<file path="src/rtl/spi_nor_reader.sv">
// rtl/spi_nor_reader.sv - SPI NOR 1-1-1 read initiator with sequential-stream continuation
module spi_nor_reader #(
    parameter int         CLK_DIV  = 2,
    parameter logic [7:0] READ_CMD = 8'h03,
    parameter int         CSB_IDLE = 2,
    parameter int         HOLD_MAX = 64
) (
    input  logic        clk,
    input  logic        rst,
    input  logic        req,
    input  logic [23:0] addr,
    output logic        ready,
    output logic [7:0]  rdata,
    output logic        nor_sck,
    output logic        nor_csb,
    output logic        nor_si,
    input  logic        nor_so
);

    typedef enum logic [2:0] {
        S_IDLE,
        S_CMD,
        S_ADDR,
        S_DATA,
        S_HOLD,
        S_GAP
    } state_t;

    localparam int DIV_W  = $clog2(CLK_DIV + 1);
    localparam int HOLD_W = $clog2(HOLD_MAX + 1);
    localparam int GAP_W  = $clog2(CSB_IDLE + 1);

    state_t              r_state;
    logic [DIV_W-1:0]    r_div;
    logic [4:0]          r_bit;
    logic [30:0]         r_tx;
    logic [7:0]          r_rx;
    logic [23:0]         r_next;
    logic [HOLD_W-1:0]   r_hold;
    logic [GAP_W-1:0]    r_gap;
    logic                r_sck;
    logic                r_csb;
    logic                r_si;
    logic                r_ready;
    logic [7:0]          r_rdata;

    assign nor_sck = r_sck;
    assign nor_csb = r_csb;
    assign nor_si  = r_si;
    assign ready   = r_ready;
    assign rdata   = r_rdata;

    // Loading r_div with CLK_DIV (not CLK_DIV-1) gives one setup cycle before the
    // first sck low phase, so si/csb are settled a full half-period before the rise.
    always_ff @(posedge clk or posedge rst) begin
        if (rst) begin
            r_state <= S_IDLE;
            r_div   <= '0;
            r_bit   <= '0;
            r_tx    <= '0;
            r_rx    <= '0;
            r_next  <= '0;
            r_hold  <= '0;
            r_gap   <= '0;
            r_sck   <= 1'b0;
            r_csb   <= 1'b1;
            r_si    <= 1'b0;
            r_ready <= 1'b0;
            r_rdata <= '0;
        end else begin
            r_ready <= 1'b0;
            case (r_state)
                S_IDLE: begin
                    if (req) begin
                        r_csb   <= 1'b0;
                        r_sck   <= 1'b0;
                        r_si    <= READ_CMD[7];
                        r_tx    <= {READ_CMD[6:0], addr};
                        r_next  <= addr + 24'd1;
                        r_bit   <= '0;
                        r_div   <= DIV_W'(CLK_DIV);
                        r_state <= S_CMD;
                    end
                end
                S_CMD, S_ADDR, S_DATA: begin
                    if (r_div != '0) begin
                        r_div <= r_div - 1'b1;
                    end else begin
                        r_div <= DIV_W'(CLK_DIV - 1);
                        r_sck <= ~r_sck;
                        if (!r_sck) begin
                            r_rx <= {r_rx[6:0], nor_so};
                        end else begin
                            r_bit <= r_bit + 5'd1;
                            r_tx  <= {r_tx[29:0], 1'b0};
                            r_si  <= r_tx[30];
                            if (r_state == S_CMD && r_bit == 5'd7) begin
                                r_state <= S_ADDR;
                                r_bit   <= '0;
                            end else if (r_state == S_ADDR && r_bit == 5'd23) begin
                                r_state <= S_DATA;
                                r_bit   <= '0;
                                r_si    <= 1'b0;
                            end else if (r_state == S_DATA) begin
                                r_si <= 1'b0;
                                if (r_bit == 5'd7) begin
                                    r_state <= S_HOLD;
                                    r_ready <= 1'b1;
                                    r_rdata <= r_rx;
                                    r_hold  <= '0;
                                end
                            end
                        end
                    end
                end
                S_HOLD: begin
                    // req seen during the ready cycle still belongs to the finished byte
                    if (req && !r_ready) begin
                        if (addr == r_next) begin
                            r_next  <= r_next + 24'd1;
                            r_bit   <= '0;
                            r_div   <= DIV_W'(CLK_DIV);
                            r_state <= S_DATA;
                        end else begin
                            r_gap   <= '0;
                            r_state <= S_GAP;
                        end
                    end else if (r_hold == HOLD_W'(HOLD_MAX - 1)) begin
                        r_gap   <= '0;
                        r_state <= S_GAP;
                    end else begin
                        r_hold <= r_hold + 1'b1;
                    end
                end
                S_GAP: begin
                    r_csb <= 1'b1;
                    if (r_gap == GAP_W'(CSB_IDLE - 1)) begin
                        r_state <= S_IDLE;
                    end else begin
                        r_gap <= r_gap + 1'b1;
                    end
                end
                default: begin
                    r_state <= S_IDLE;
                    r_csb   <= 1'b1;
                end
            endcase
        end
    end

endmodule

</file>
<file path="config.mk">
export PLATFORM = ihp-sg13g2
export DESIGN_NAME = spi_nor_reader
export DESIGN_NICKNAME = d
export VERILOG_FILES = /design/src/rtl/spi_nor_reader.sv
export SDC_FILE = /design/constraint.sdc
export NUM_CORES = 1
export LEC_CHECK = 0
export ABC_CLOCK_PERIOD_IN_PS = 1950
export BUFFER_PORTS_ARGS = -buffer_cell sg13g2_buf_2
export CAP_MARGIN = 40
export CORE_ASPECT_RATIO = 0.9
export CORE_MARGIN = 20
export CORE_UTILIZATION = 55
export DETAILED_ROUTE_END_ITERATION = 10
export MAX_ROUTING_LAYER = Metal4
export PLACE_DENSITY = 0.79
export SLEW_MARGIN = 20
export SYNTH_ARGS = -nofsm -noshare
export SYNTH_HDL_FRONTEND = slang
export SYNTH_SLANG_ARGS = --single-unit
</file>
<file path="constraint.sdc">
create_clock -name clk -period 1.95 [get_ports clk]
set_input_delay 0.0975 -clock clk [delete_from_list [all_inputs] [get_ports clk]]
set_output_delay 0.0975 -clock clk [all_outputs]
set_load 0.01 [all_outputs]
</file>
==> Implementation_results.wiki, run 1 <==
{| class="wikitable"
! Metric !! Value
|-
| Most common cell after layout, fill and taps aside || dfrbpq_1
|-
| Master of the slowest instance on the critical path || dfrbpq_1
|-
| Post-synth net total || about 710
|-
| Placement Cell Area || between 0.01 and 0.015 mm2
|-
| Delay of the slowest cell on the worst path || 0.26 ns
|-
| First drt pass iteration count || 5
|-
| Crit path cell chain || or2_1 -> nor2_2 -> o21ai_1 -> nand4_1 -> buf_1 -> buf_1 -> nor2b_1 -> mux2_1 -> a22oi_1
|-
| Area of the placeable core || about 0.019 mm2
|-
| Total negative setup slack || 0 ns
|-
| Dominant delay contributor by cell family on the critical path || simple AND/OR/NAND/NOR gates
|-
| Total stage count of the critical path || 9
|-
| Yosys cell types || 31
|-
| Synth Instances || around 680
|-
| Row count || 34
|-
| Post-layout util || 0.624
|-
| Yosys top cell by area || dfrbpq_1
|-
| Worst R2R Path Depth || 9
|-
| Critical path buffer and inverter count || 2
|-
| Wire length of the first global-routing pass || around 34000 um
|-
| Sequential Area || ~0.0046 mm2
|-
| Worst ir drop on vdd || 6.55 mV
|-
| Htree depth || 4
|-
| Post-route design area || 0.0118 mm2
|-
| Path type of the worst min-delay path || input port to flop
|-
| Sum of overflow across all layers after global routing || 0
|-
| Crit. End Element || flop
|-
| Synth top area cells || dfrbpq_1, mux2_1, o21ai_1
|-
| Worst endpoint data arrival time || roughly 1.9 ns
|-
| Maximum number of pins on one net before global-route repair || 17
|-
| Number of storage elements in the synthesis netlist || between 90 and 100
|-
| Iter 0 DRT Violations || 490
|-
| Antenna viol nets, final || 0
|-
| Final Critical Period || ~1.8 ns
|-
| Endpoint of the worst hold-timing path || r_tx[23]$_DFFE_PP0P_
|-
| Vias/cell || about 7.1
|-
| Clk Latency, worst-skew pair || about 0.29 ns
|-
| Maximum net fanout on the critical path || 8
|-
| Aggregate routed wire length || 21500 um
|-
| Count of input and output buffers || 39
|-
| Growth of design area from synthesis to finish || 9.83%
|-
| Least-Margin Pin Slew || 0.394 ns
|-
| Cell area after synthesis || 0.0107 mm2
|-
| Floorplan die width || 187 um
|-
| Fraction of Metal3 tracks used by global routing || 0.140
|-
| Max Cap Violations || 0
|-
| Share of final-layout standard cells stronger than drive strength 1 || 0.0926
|-
| Top cell by count, worst path || buf_1
|-
| Mean instance size in the synthesized netlist || ~16 um2
|-
| Vias in the first global route || 5254
|-
| Area share of the leading cell type in the synthesized netlist || 0.430
|-
| Reg-to-reg startpoint || r_state[1]$_DFFE_PP0P_
|-
| Final RePlAce weighted congestion || 0.604
|-
| Clock sinks || 94
|-
| Fin crit share || 0.906
|-
| Startpoint of the most critical hold path || addr[23]
|-
| Critical Setup Path Class || flop to flop
|-
| Pins over their fanout limit || 1
|-
| Tap cells || 0
|-
| Buffer depth of the longest clock path || 2
|-
| Data required time of the worst path || about 2.1 ns
|-
| Filler Cell Count || 931
|-
| Post-synthesis sequential area ratio || 0.430
|-
| Die Area || around 0.032 mm2
|-
| Capture instance of the worst register-to-register path || r_next[22]$_DFFE_PP0P_
|-
| Worst setup SP type || flop
|-
| Number of top-level design ports || 40
|-
| Power density normalized to cell area || 698 mW/mm2
|-
| Footprint of the multi-input gates || 0.00529 mm2
|-
| Grt Metal2 use || 0.232
|-
| Setup repair after global routing missed its margin || no
|-
| Final hold violation count || 0
|-
| GRT Metal4 Usage || 0.00324
|-
| TritonCTS clock tree || done
|-
| DRC violations left || 0
|-
| Post-route worst hold slack || roughly 0.10 ns
|-
| Worst reg2reg setup slack || around 0.18 ns
|-
| Total of warnings raised by yosys || 1
|-
| Antenna diodes || 0
|-
| Clock tree skew after final layout || approximately 0.0036 ns
|-
| Number of buffers created by CTS || 17
|-
| Instance count along the most critical hold path || 5
|-
| Crit path from || r_state[1]$_DFFE_PP0P_
|-
| Run status || complete, but fails checks
|-
| Slew HR || 0.843
|-
| Clock transition at the registers of the reported paths || 0.03 ns
|-
| Finish-stage setup viols || 0
|-
| Initial core utilization || 0.568
|-
| Number of antenna violations at the first check in global routing || 0
|-
| Fmax || between 0.5 and 0.6 GHz
|-
| Leakage || about 0.52 uW
|-
| Most used cells in the layout excluding fill and tap cells || dfrbpq_1, o21ai_1, mux2_1
|-
| Sum of net half-perimeters after detailed placement || between 15000 and 20000 um
|-
| Highest-utilization routing layer at the global route stage || Metal2
|-
| Routed len/inst || approximately 29 um
|-
| Total global-route track usage || 0.126
|-
| Die span in y || between 150 and 200 um
|-
| Clock root buffer master || buf_8
|-
| Layout Nets || 773
|-
| Total count of max-transition violations in the final report || 0
|-
| DR vias || roughly 5300
|-
| Failing checks || max-fanout violations
|}
[area by class of cell]
type / instances / share of cell area
inverters: 29 / 0.0134
clock buffers: 17 / 0.0636
multi-input cells: 486 / 0.449
repair buffers: 117 / 0.0815
flip-flops and latches: 94 / 0.391
clock inverters: 2 / 0.000924
[sequential cells by signal (all words and copies together) (netlist names)]
name and cells:
r_div 2, nor_si 1, nor_sck 1, r_gap 2, r_tx 31, rdata 8
ready 1, nor_csb 1, r_bit 5, r_next 24, r_rx 8, r_state 3
r_hold 7
[worst max-delay path by stage]
stage | end | slack [ns]
after floorplan | nor_csb$_DFFE_PP1P_ | 0.02
after global placement | r_tx[30]$_DFFE_PP0P_ | 0.26
after detailed placement | r_tx[28]$_DFFE_PP0P_ | 0.16
after CTS | r_tx[30]$_DFFE_PP0P_ | 0.14
after global routing | r_next[22]$_DFFE_PP0P_ | 0.06
final | r_next[22]$_DFFE_PP0P_ | 0.18
[metrics by stage]
step	total power (uW)	worst slack, ns	cells
6_report	8220	0.183	745
3_5_place_dp	6340	0.164	725
5_1_grt	8590	0.0610	745
4_1_cts	8200	0.141	745
2_1_floorplan	5790	0.0231	679
3_3_place_gp	6230	0.258	725
[cell families (layout without fill, tap and decap cells)]
family	count (synthesis)	after routing	share of synthesized area
AOI/OAI and AO/OA	167	167	0.150
and+or+nand+nor	217	217	0.180
buffers and inverters	99	165	0.0773
DFF	94	94	0.430
muxes	73	73	0.124
xor gates and xnor gates	29	29	0.0393
[where the power goes]
group / internal [uW] / switching, uW / total, uW
Clock: 1230 / 596 / 1830
Sequential: 3620 / 456 / 4080
Combinational: 1080 / 1240 / 2320
[Yosys cell counts]
master / number
nand4_1: 19
a22oi_1: 11
a21o_1: 17
dfrbpq_1: 94
inv_1: 29
buf_8: 5
a21oi_1: 63
or4_1: 5
o21ai_1: 74
nor3_1: 8
xnor2_1: 26
nor4_1: 6
nand3_1: 38
nand2_2: 2
a221oi_1: 2
nor2_1: 55
nand3b_1: 3
nand2b_1: 5
or2_1: 5
nor2_2: 2
buf_4: 3
nor2b_1: 8
and4_1: 4
and3_1: 6
buf_2: 33
or3_1: 1
nand2_1: 40
and2_1: 10
xor2_1: 3
mux2_1: 73
buf_1: 29
[worst register-to-register path: cells and delay by family (launching register included)]
family / cells / stage delay, ns
AOI/OAI and AO/OA: 2 / 0.33
buffers and inverters: 2 / 0.29
DFF: 1 / 0.26
muxes: 1 / 0.17
and+or+nand+nor: 4 / 0.58
[routing by layer]
layer | share of wire | routed length (um)
Metal5 | 0 | 0
Metal4 | 0.058 | 1240
Metal3 | 0.43 | 9330
Metal2 | 0.51 | 10900
[timing repair]
| item | 4_1_cts | 5_1_grt |
|---|---|---|
| endpoints found under the setup margin | 0 | 2 |
| hold endpoints to repair | 1 | 0 |
| hold buffers | 1 | 0 |
| gates resized for setup | 0 | 1 |
| setup buffers | 0 | 0 |
No activity file was read; power rests on OpenSTA's default activity.
==> run 2, diff against run 1 <==
- PLACE_DENSITY: 0.79 -> 0.8
==> Implementation_results.wiki, run 2 (synthesis gave the netlist of run 1 again) <==
{| class="wikitable"
! Metric !! Value
|-
| Clock root buffer master || buf_8
|-
| Worst setup SP type || flop
|-
| Total count of max-transition violations in the final report || 0
|-
| Setup repair after global routing missed its margin || no
|-
| Number of top-level design ports || 40
|-
| Total global-route track usage || 0.126
|-
| Iter 0 DRT Violations || ~390
|-
| DR vias || 5191
|-
| Delay of the slowest cell on the worst path || approximately 0.26 ns
|-
| Failing checks || max-fanout violations
|-
| Finish-stage setup viols || 0
|-
| DRC violations left || 0
|-
| Worst ir drop on vdd || between 7 and 8 mV
|-
| Slew HR || 0.837
|-
| Data required time of the worst path || around 2.1 ns
|-
| Row count || 34
|-
| Maximum net fanout on the critical path || 8
|-
| Count of input and output buffers || 39
|-
| Clock transition at the registers of the reported paths || ~0.03 ns
|-
| # Post-CTS Setup Buffers || 0
|-
| Aggregate routed wire length || between 20000 and 25000 um
|-
| Clk Latency, worst-skew pair || roughly 0.29 ns
|-
| Die Area || approximately 0.032 mm2
|-
| Final hold violation count || 0
|-
| Master of the slowest instance on the critical path || dfrbpq_1
|-
| Antenna diodes || 0
|-
| Fmax || roughly 0.55 GHz
|-
| Sum of overflow across all layers after global routing || 0
|-
| Count of instances resized after the clock tree is built || 0
|-
| Sequential Area || between 0.004 and 0.005 mm2
|-
| Share of final-layout standard cells stronger than drive strength 1 || 0.0924
|-
| Vias in the first global route || approximately 5200
|-
| Floorplan die width || ~190 um
|-
| Run status || complete, but fails checks
|-
| Post-layout util || 0.619
|-
| Crit path cell chain || and4_1 -> nand4_1 -> o21ai_1 -> buf_1 -> buf_1 -> nand3_1 -> nand2_1 -> o21ai_1 -> a221oi_1
|-
| Critical Setup Path Class || flop to flop
|-
| Antenna viol nets, final || 0
|-
| Number of buffers created by CTS || 17
|-
| Pins over their fanout limit || 1
|-
| Clock tree skew after final layout || roughly 0.004 ns
|-
| Number of flip-flops in the largest register || 31
|-
| Buffer depth of the longest clock path || 2
|-
| Final RePlAce weighted congestion || around 0.61
|-
| Number of antenna violations at the first check in global routing || 0
|-
| Wire length of the first global-routing pass || 33800 um
|-
| Initial core utilization || 0.568
|-
| Growth of design area from synthesis to finish || 9.07%
|-
| Filler Cell Count || 935
|-
| Tap cells || 0
|-
| Critical path buffer and inverter count || 2
|-
| Fin crit share || 0.924
|-
| Final Critical Period || about 1.8 ns
|-
| Footprint of the multi-input gates || ~0.0053 mm2
|-
| Dominant delay contributor by cell family on the critical path || simple AND/OR/NAND/NOR gates
|-
| Area of the placeable core || 0.0189 mm2
|-
| Maximum number of pins on one net before global-route repair || 17
|-
| Routed len/inst || ~29 um
|-
| Most used cells in the layout excluding fill and tap cells || dfrbpq_1, o21ai_1, mux2_1
|-
| Worst endpoint data arrival time || between 1.5 and 2 ns
|-
| TritonCTS clock tree || done
|-
| Max Cap Violations || 0
|-
| Sum of net half-perimeters after detailed placement || 16000 um
|-
| Htree depth || 4
|-
| Layout Nets || 764
|-
| Largest registers in the final layout || r_tx x31, r_next x24
|-
| Least-Margin Pin Slew || between 0.4 and 0.5 ns
|-
| Top register by number of flip-flops || r_tx
|-
| Die span in y || between 150 and 200 um
|-
| Most common cell after layout, fill and taps aside || dfrbpq_1
|-
| Vias/cell || around 7.1
|-
| Clock sinks || between 90 and 100
|-
| Leakage || 0.530 uW
|-
| Path type of the worst min-delay path || input port to flop
|-
| Crit. End Element || flop
|-
| Power density normalized to cell area || about 700 mW/mm2
|-
| First drt pass iteration count || 4
|-
| Total negative setup slack || 0 ns
|}
## run 2: final timing paths
check | to | slack (ns) | cells after the start | startpoint
max | r_next[12]$_DFFE_PP0P_ | 0.15 | 9 | r_next[0]$_DFFE_PP0P_
min | r_tx[0]$_DFFE_PP0P_ | 0.11 | 3 | addr[0]
max reg2reg | r_next[12]$_DFFE_PP0P_ | 0.15 | 9 | r_next[0]$_DFFE_PP0P_
min reg2reg | r_hold[6]$_DFFE_PP0P_ | 0.27 | 2 | r_hold[6]$_DFFE_PP0P_
max in group asynchronous | r_next[6]$_DFFE_PP0P_ | 1.20 | 4 | rst
min in group asynchronous | r_next[19]$_DFFE_PP0P_ | 0.17 | 2 | rst
## run 2: routing by layer
layer | up-vias | track usage | wire length [um]
Metal5 | - | - | 0
Metal2 | 2454 | 0.226 | 10900
Metal4 | 0 | 0.00353 | 1250
Metal3 | 201 | 0.143 | 9430
Metal1 | 2536 | - | -
## run 2: power by group
part / internal (uW) / switching, uW / total [uW]
sequential: 3620 / 460 / 4080
combinational: 1070 / 1240 / 2310
clock: 1230 / 594 / 1820
## run 2: worst reg2reg max path: stages, from the launching register on
cell      delay [ns]
dfrbpq_1        0.26
and4_1          0.25
nand4_1         0.13
o21ai_1         0.09
buf_1           0.20
buf_1           0.20
nand3_1         0.23
nand2_1         0.10
o21ai_1         0.06
a221oi_1        0.15
## run 2: area by class of cell
type / instances / area share
Timing Repair Buffer: 108 / 0.0756
Inverter: 29 / 0.0135
Clock inverter: 2 / 0.000931
Sequential cell: 94 / 0.394
Clock buffer: 17 / 0.0641
Multi-Input combinational cell: 486 / 0.452
## run 2: repair_timing
action / 4_1_cts / 5_1_grt
endpoints found under the setup margin: 0 / 0
endpoints found under the hold margin: 1 / 0
hold buffers: 1 / 0
## run 2: per-stage QoR
stage	total power [uW]	hold WS [ns]	instances	area [um2]	setup WS (ns)
after detailed placement	6320	0.268	716	10900	0.230
after global placement	6200	0.269	716	10900	0.291
after CTS	8180	0.0864	736	11700	0.226
after global routing	8560	0.0951	736	11700	0.0276
final	8210	0.106	736	11700	0.147
after floorplan	5790	0.227	679	10700	0.0231
==> run 3, diff against run 2 <==
- ABC_AREA: unset -> 1
- CORE_UTILIZATION: 55 -> 54
- CTS_CLUSTER_DIAMETER: unset -> 200
- GPL_ROUTABILITY_DRIVEN: unset -> 0
==> Implementation_results.wiki, run 3 <==
{| class="wikitable"
! Metric !! Value
|-
| Total of warnings raised by yosys || 1
|-
| Growth of design area from synthesis to finish || 15.7%
|-
| Failing checks || max-fanout violations, negative setup slack
|-
| Post-synthesis sequential area ratio || 0.496
|-
| Count of input and output buffers || 39
|-
| Yosys top cell by area || dfrbpq_1
|-
| Clock tree skew after final layout || around 0.004 ns
|-
| Total negative setup slack || -2.83 ns
|-
| Finish-stage setup viols || 10
|-
| Number of top-level design ports || 40
|-
| Initial core utilization || 0.557
|-
| Worst R2R Path Depth || 19
|-
| Slew HR || 0.884
|-
| Area of the placeable core || between 0.015 and 0.02 mm2
|-
| Filler Cell Count || between 800 and 900
|-
| Worst reg2reg setup slack || -0.44 ns
|-
| Run status || complete, but fails checks
|-
| Yosys cell types || 28
|-
| Maximum net fanout on the critical path || 7
|-
| Die Area || approximately 0.029 mm2
|-
| Number of flip-flops in the largest register || 31
|-
| Row count || 32
|-
| Total count of max-transition violations in the final report || 0
|-
| Clock root buffer master || buf_4
|-
| Sequential Area || between 0.004 and 0.005 mm2
|-
| Antenna diodes || 0
|-
| Synth Instances || ~630
|-
| Most used DFF post-synth || dfrbpq_1
|-
| Setup repair after global routing missed its margin || yes
|-
| Worst endpoint data arrival time || approximately 2.6 ns
|-
| Buffer depth of the longest clock path || 2
|-
| Vias in the first global route || between 4000 and 5000
|-
| Pins over their fanout limit || 1
|-
| Worst ir drop on vdd || 15.3 mV
|-
| Vias/cell || about 6
|-
| Data required time of the worst path || ~2.2 ns
|-
| Metal4 routed wirelength || approximately 1000 um
|-
| Setup slack after layout || -0.440 ns
|-
| Leading cell types by count after synthesis || dfrbpq_1, inv_1, nand2_1, o21ai_1, nor2_1
|-
| Crit. End Element || flop
|-
| Routed len/inst || 22.1 um
|-
| Aggregate routed wire length || about 17000 um
|-
| First drt pass iteration count || 4
|-
| Tap cells || 0
|-
| Largest registers in the final layout || r_tx x31, r_next x24
|-
| Clock sinks || 94
|-
| Capture instance of the worst register-to-register path || r_next[23]$_DFFE_PP0P_
|-
| Final hold violation count || 0
|-
| Antenna viol nets, final || 0
|-
| Post-route worst hold slack || 0.0452 ns
|-
| Least-Margin Pin Slew || between 0.2 and 0.3 ns
|-
| Floorplan die width || ~180 um
|-
| Die span in y || ~160 um
|-
| Leakage || approximately 0.43 uW
|-
| Max Cap Violations || 0
|-
| Wire length of the first global-routing pass || between 20000 and 30000 um
|-
| Clk Latency, worst-skew pair || roughly 0.33 ns
|-
| Worst setup slack before clock tree synthesis || -0.246 ns
|-
| Total global-route track usage || 0.114
|-
| Cell area after synthesis || roughly 0.0093 mm2
|-
| Share of final-layout standard cells stronger than drive strength 1 || 0.121
|-
| Sum of net half-perimeters after detailed placement || about 13000 um
|-
| Mean instance size in the synthesized netlist || between 10 and 15 um2
|-
| Iter 0 DRT Violations || roughly 230
|-
| Final Critical Period || approximately 2.4 ns
|-
| Fmax || approximately 0.42 GHz
|-
| Worst setup SP type || flop
|-
| Htree depth || 4
|-
| Clock transition at the registers of the reported paths || 0.04 ns
|-
| Most common cell after layout, fill and taps aside || buf_1
|-
| Post-synth net total || between 600 and 700
|-
| DR top layer || Metal4
|-
| TritonCTS clock tree || done
|-
| Footprint of the multi-input gates || 0.00384 mm2
|-
| Sum of overflow across all layers after global routing || 0
|-
| Most used cells in the layout excluding fill and tap cells || buf_1, inv_1, dfrbpq_1
|-
| Area share of the leading cell type in the synthesized netlist || 0.496
|-
| Number of antenna violations at the first check in global routing || 0
|-
| Number of storage elements in the synthesis netlist || 94
|-
| Critical Setup Path Class || flop to flop
|-
| Power density normalized to cell area || between 600 and 700 mW/mm2
|-
| Metal2 Routed Length || around 9000 um
|-
| Fin crit share || 1.23
|-
| Synth top area cells || dfrbpq_1, o21ai_1, nand2_1
|-
| DR vias || 4659
|-
| Path type of the worst min-delay path || input port to asynchronous set/reset pin
|-
| Reg-to-reg startpoint || r_state[0]$_DFFE_PP0P_
|-
| Layout Nets || roughly 810
|-
| Maximum number of pins on one net before global-route repair || 17
|-
| Top register by number of flip-flops || r_tx
|-
| DRC violations left || 0
|-
| Metal3 WL || approximately 7200 um
|-
| Number of buffers created by CTS || 17
|}
## run 3: cell types whose count changed after synthesis, sizes merged, moves of 11 or more
cell   delta
nand3    -18
o21ai    +11
buf      -40
nand2    +49
mux2     -72
inv      +65
## run 3: cell type report
class	instances	share of cell area
sequential	94	0.429
multi-input combinational	414	0.357
timing repair buffer	159	0.127
inverter	94	0.0487
clock buffer	17	0.0365
clock inverter	2	0.00101
## run 3: layer usage
layer,vias to the layer above,GRT usage
Metal2,2095,0.210
Metal4,0,0.00614
Metal1,2407,-
Metal3,157,0.122
Metal5,-,-
## run 3: worst max-delay path: stages (launching register included)
cell and delay, ns:
dfrbpq_2 0.19, nor2_2 0.08, nand2_2 0.10, buf_8 0.10
o21ai_1 0.13, nand4_1 0.19, nor3_2 0.14, buf_1 0.12
nand4_1 0.16, nor3_2 0.13, nand4_1 0.12, buf_2 0.11
nor3_2 0.08, nand4_1 0.13, buf_4 0.12, nor3_2 0.13
nand2_1 0.08, nand2_1 0.05, nand3_1 0.07, nand2_1 0.04
## run 3: worst max-delay path by stage
stage	from	end	slack, ns
floorplan	r_state[0]$_DFFE_PP0P_	r_next[23]$_DFFE_PP0P_	-0.46
global placement	r_state[0]$_DFFE_PP0P_	r_next[23]$_DFFE_PP0P_	-0.13
detailed placement	r_state[0]$_DFFE_PP0P_	r_next[23]$_DFFE_PP0P_	-0.25
CTS	r_state[0]$_DFFE_PP0P_	r_next[23]$_DFFE_PP0P_	-0.19
global route	r_state[0]$_DFFE_PP0P_	r_next[23]$_DFFE_PP0P_	-0.63
finish	r_state[0]$_DFFE_PP0P_	r_next[23]$_DFFE_PP0P_	-0.44
## run 3: repair_timing
item,in CTS,in global routing
resized for setup,5,16
hold endpoints to repair,2,0
setup buffers,38,8
setup endpoints to repair,6,17
pin swaps,2,10
hold buffers,2,0
## run 3: cells by family (layout without fill, tap and decap cells)
logic type,Yosys count,count (layout),share of synthesized area
AND/OR/NAND/NOR,225,225,0.201
AO/OA/AOI/OAI,154,154,0.155
multiplexers,1,1,0.00195
XOR/XNOR,34,34,0.0532
flip-flops,94,94,0.496
buffers and inverters,124,272,0.0934
## run 3: report_power, final
part | total (uW) | internal, uW | switching (uW)
combinational | 2380 | 927 | 1450
clock | 1100 | 622 | 477
sequential | 3910 | 3620 | 292
## run 3: through the flow
step	area, um2	util	total power [uW]	cells
final	10700	0.644	7400	780
after global routing	10700	0.644	7820	780
after CTS	10700	0.643	7370	787
after detailed placement	10000	0.600	6250	728
after global placement	10000	0.600	6110	728
after floorplan	9280	-	5590	632
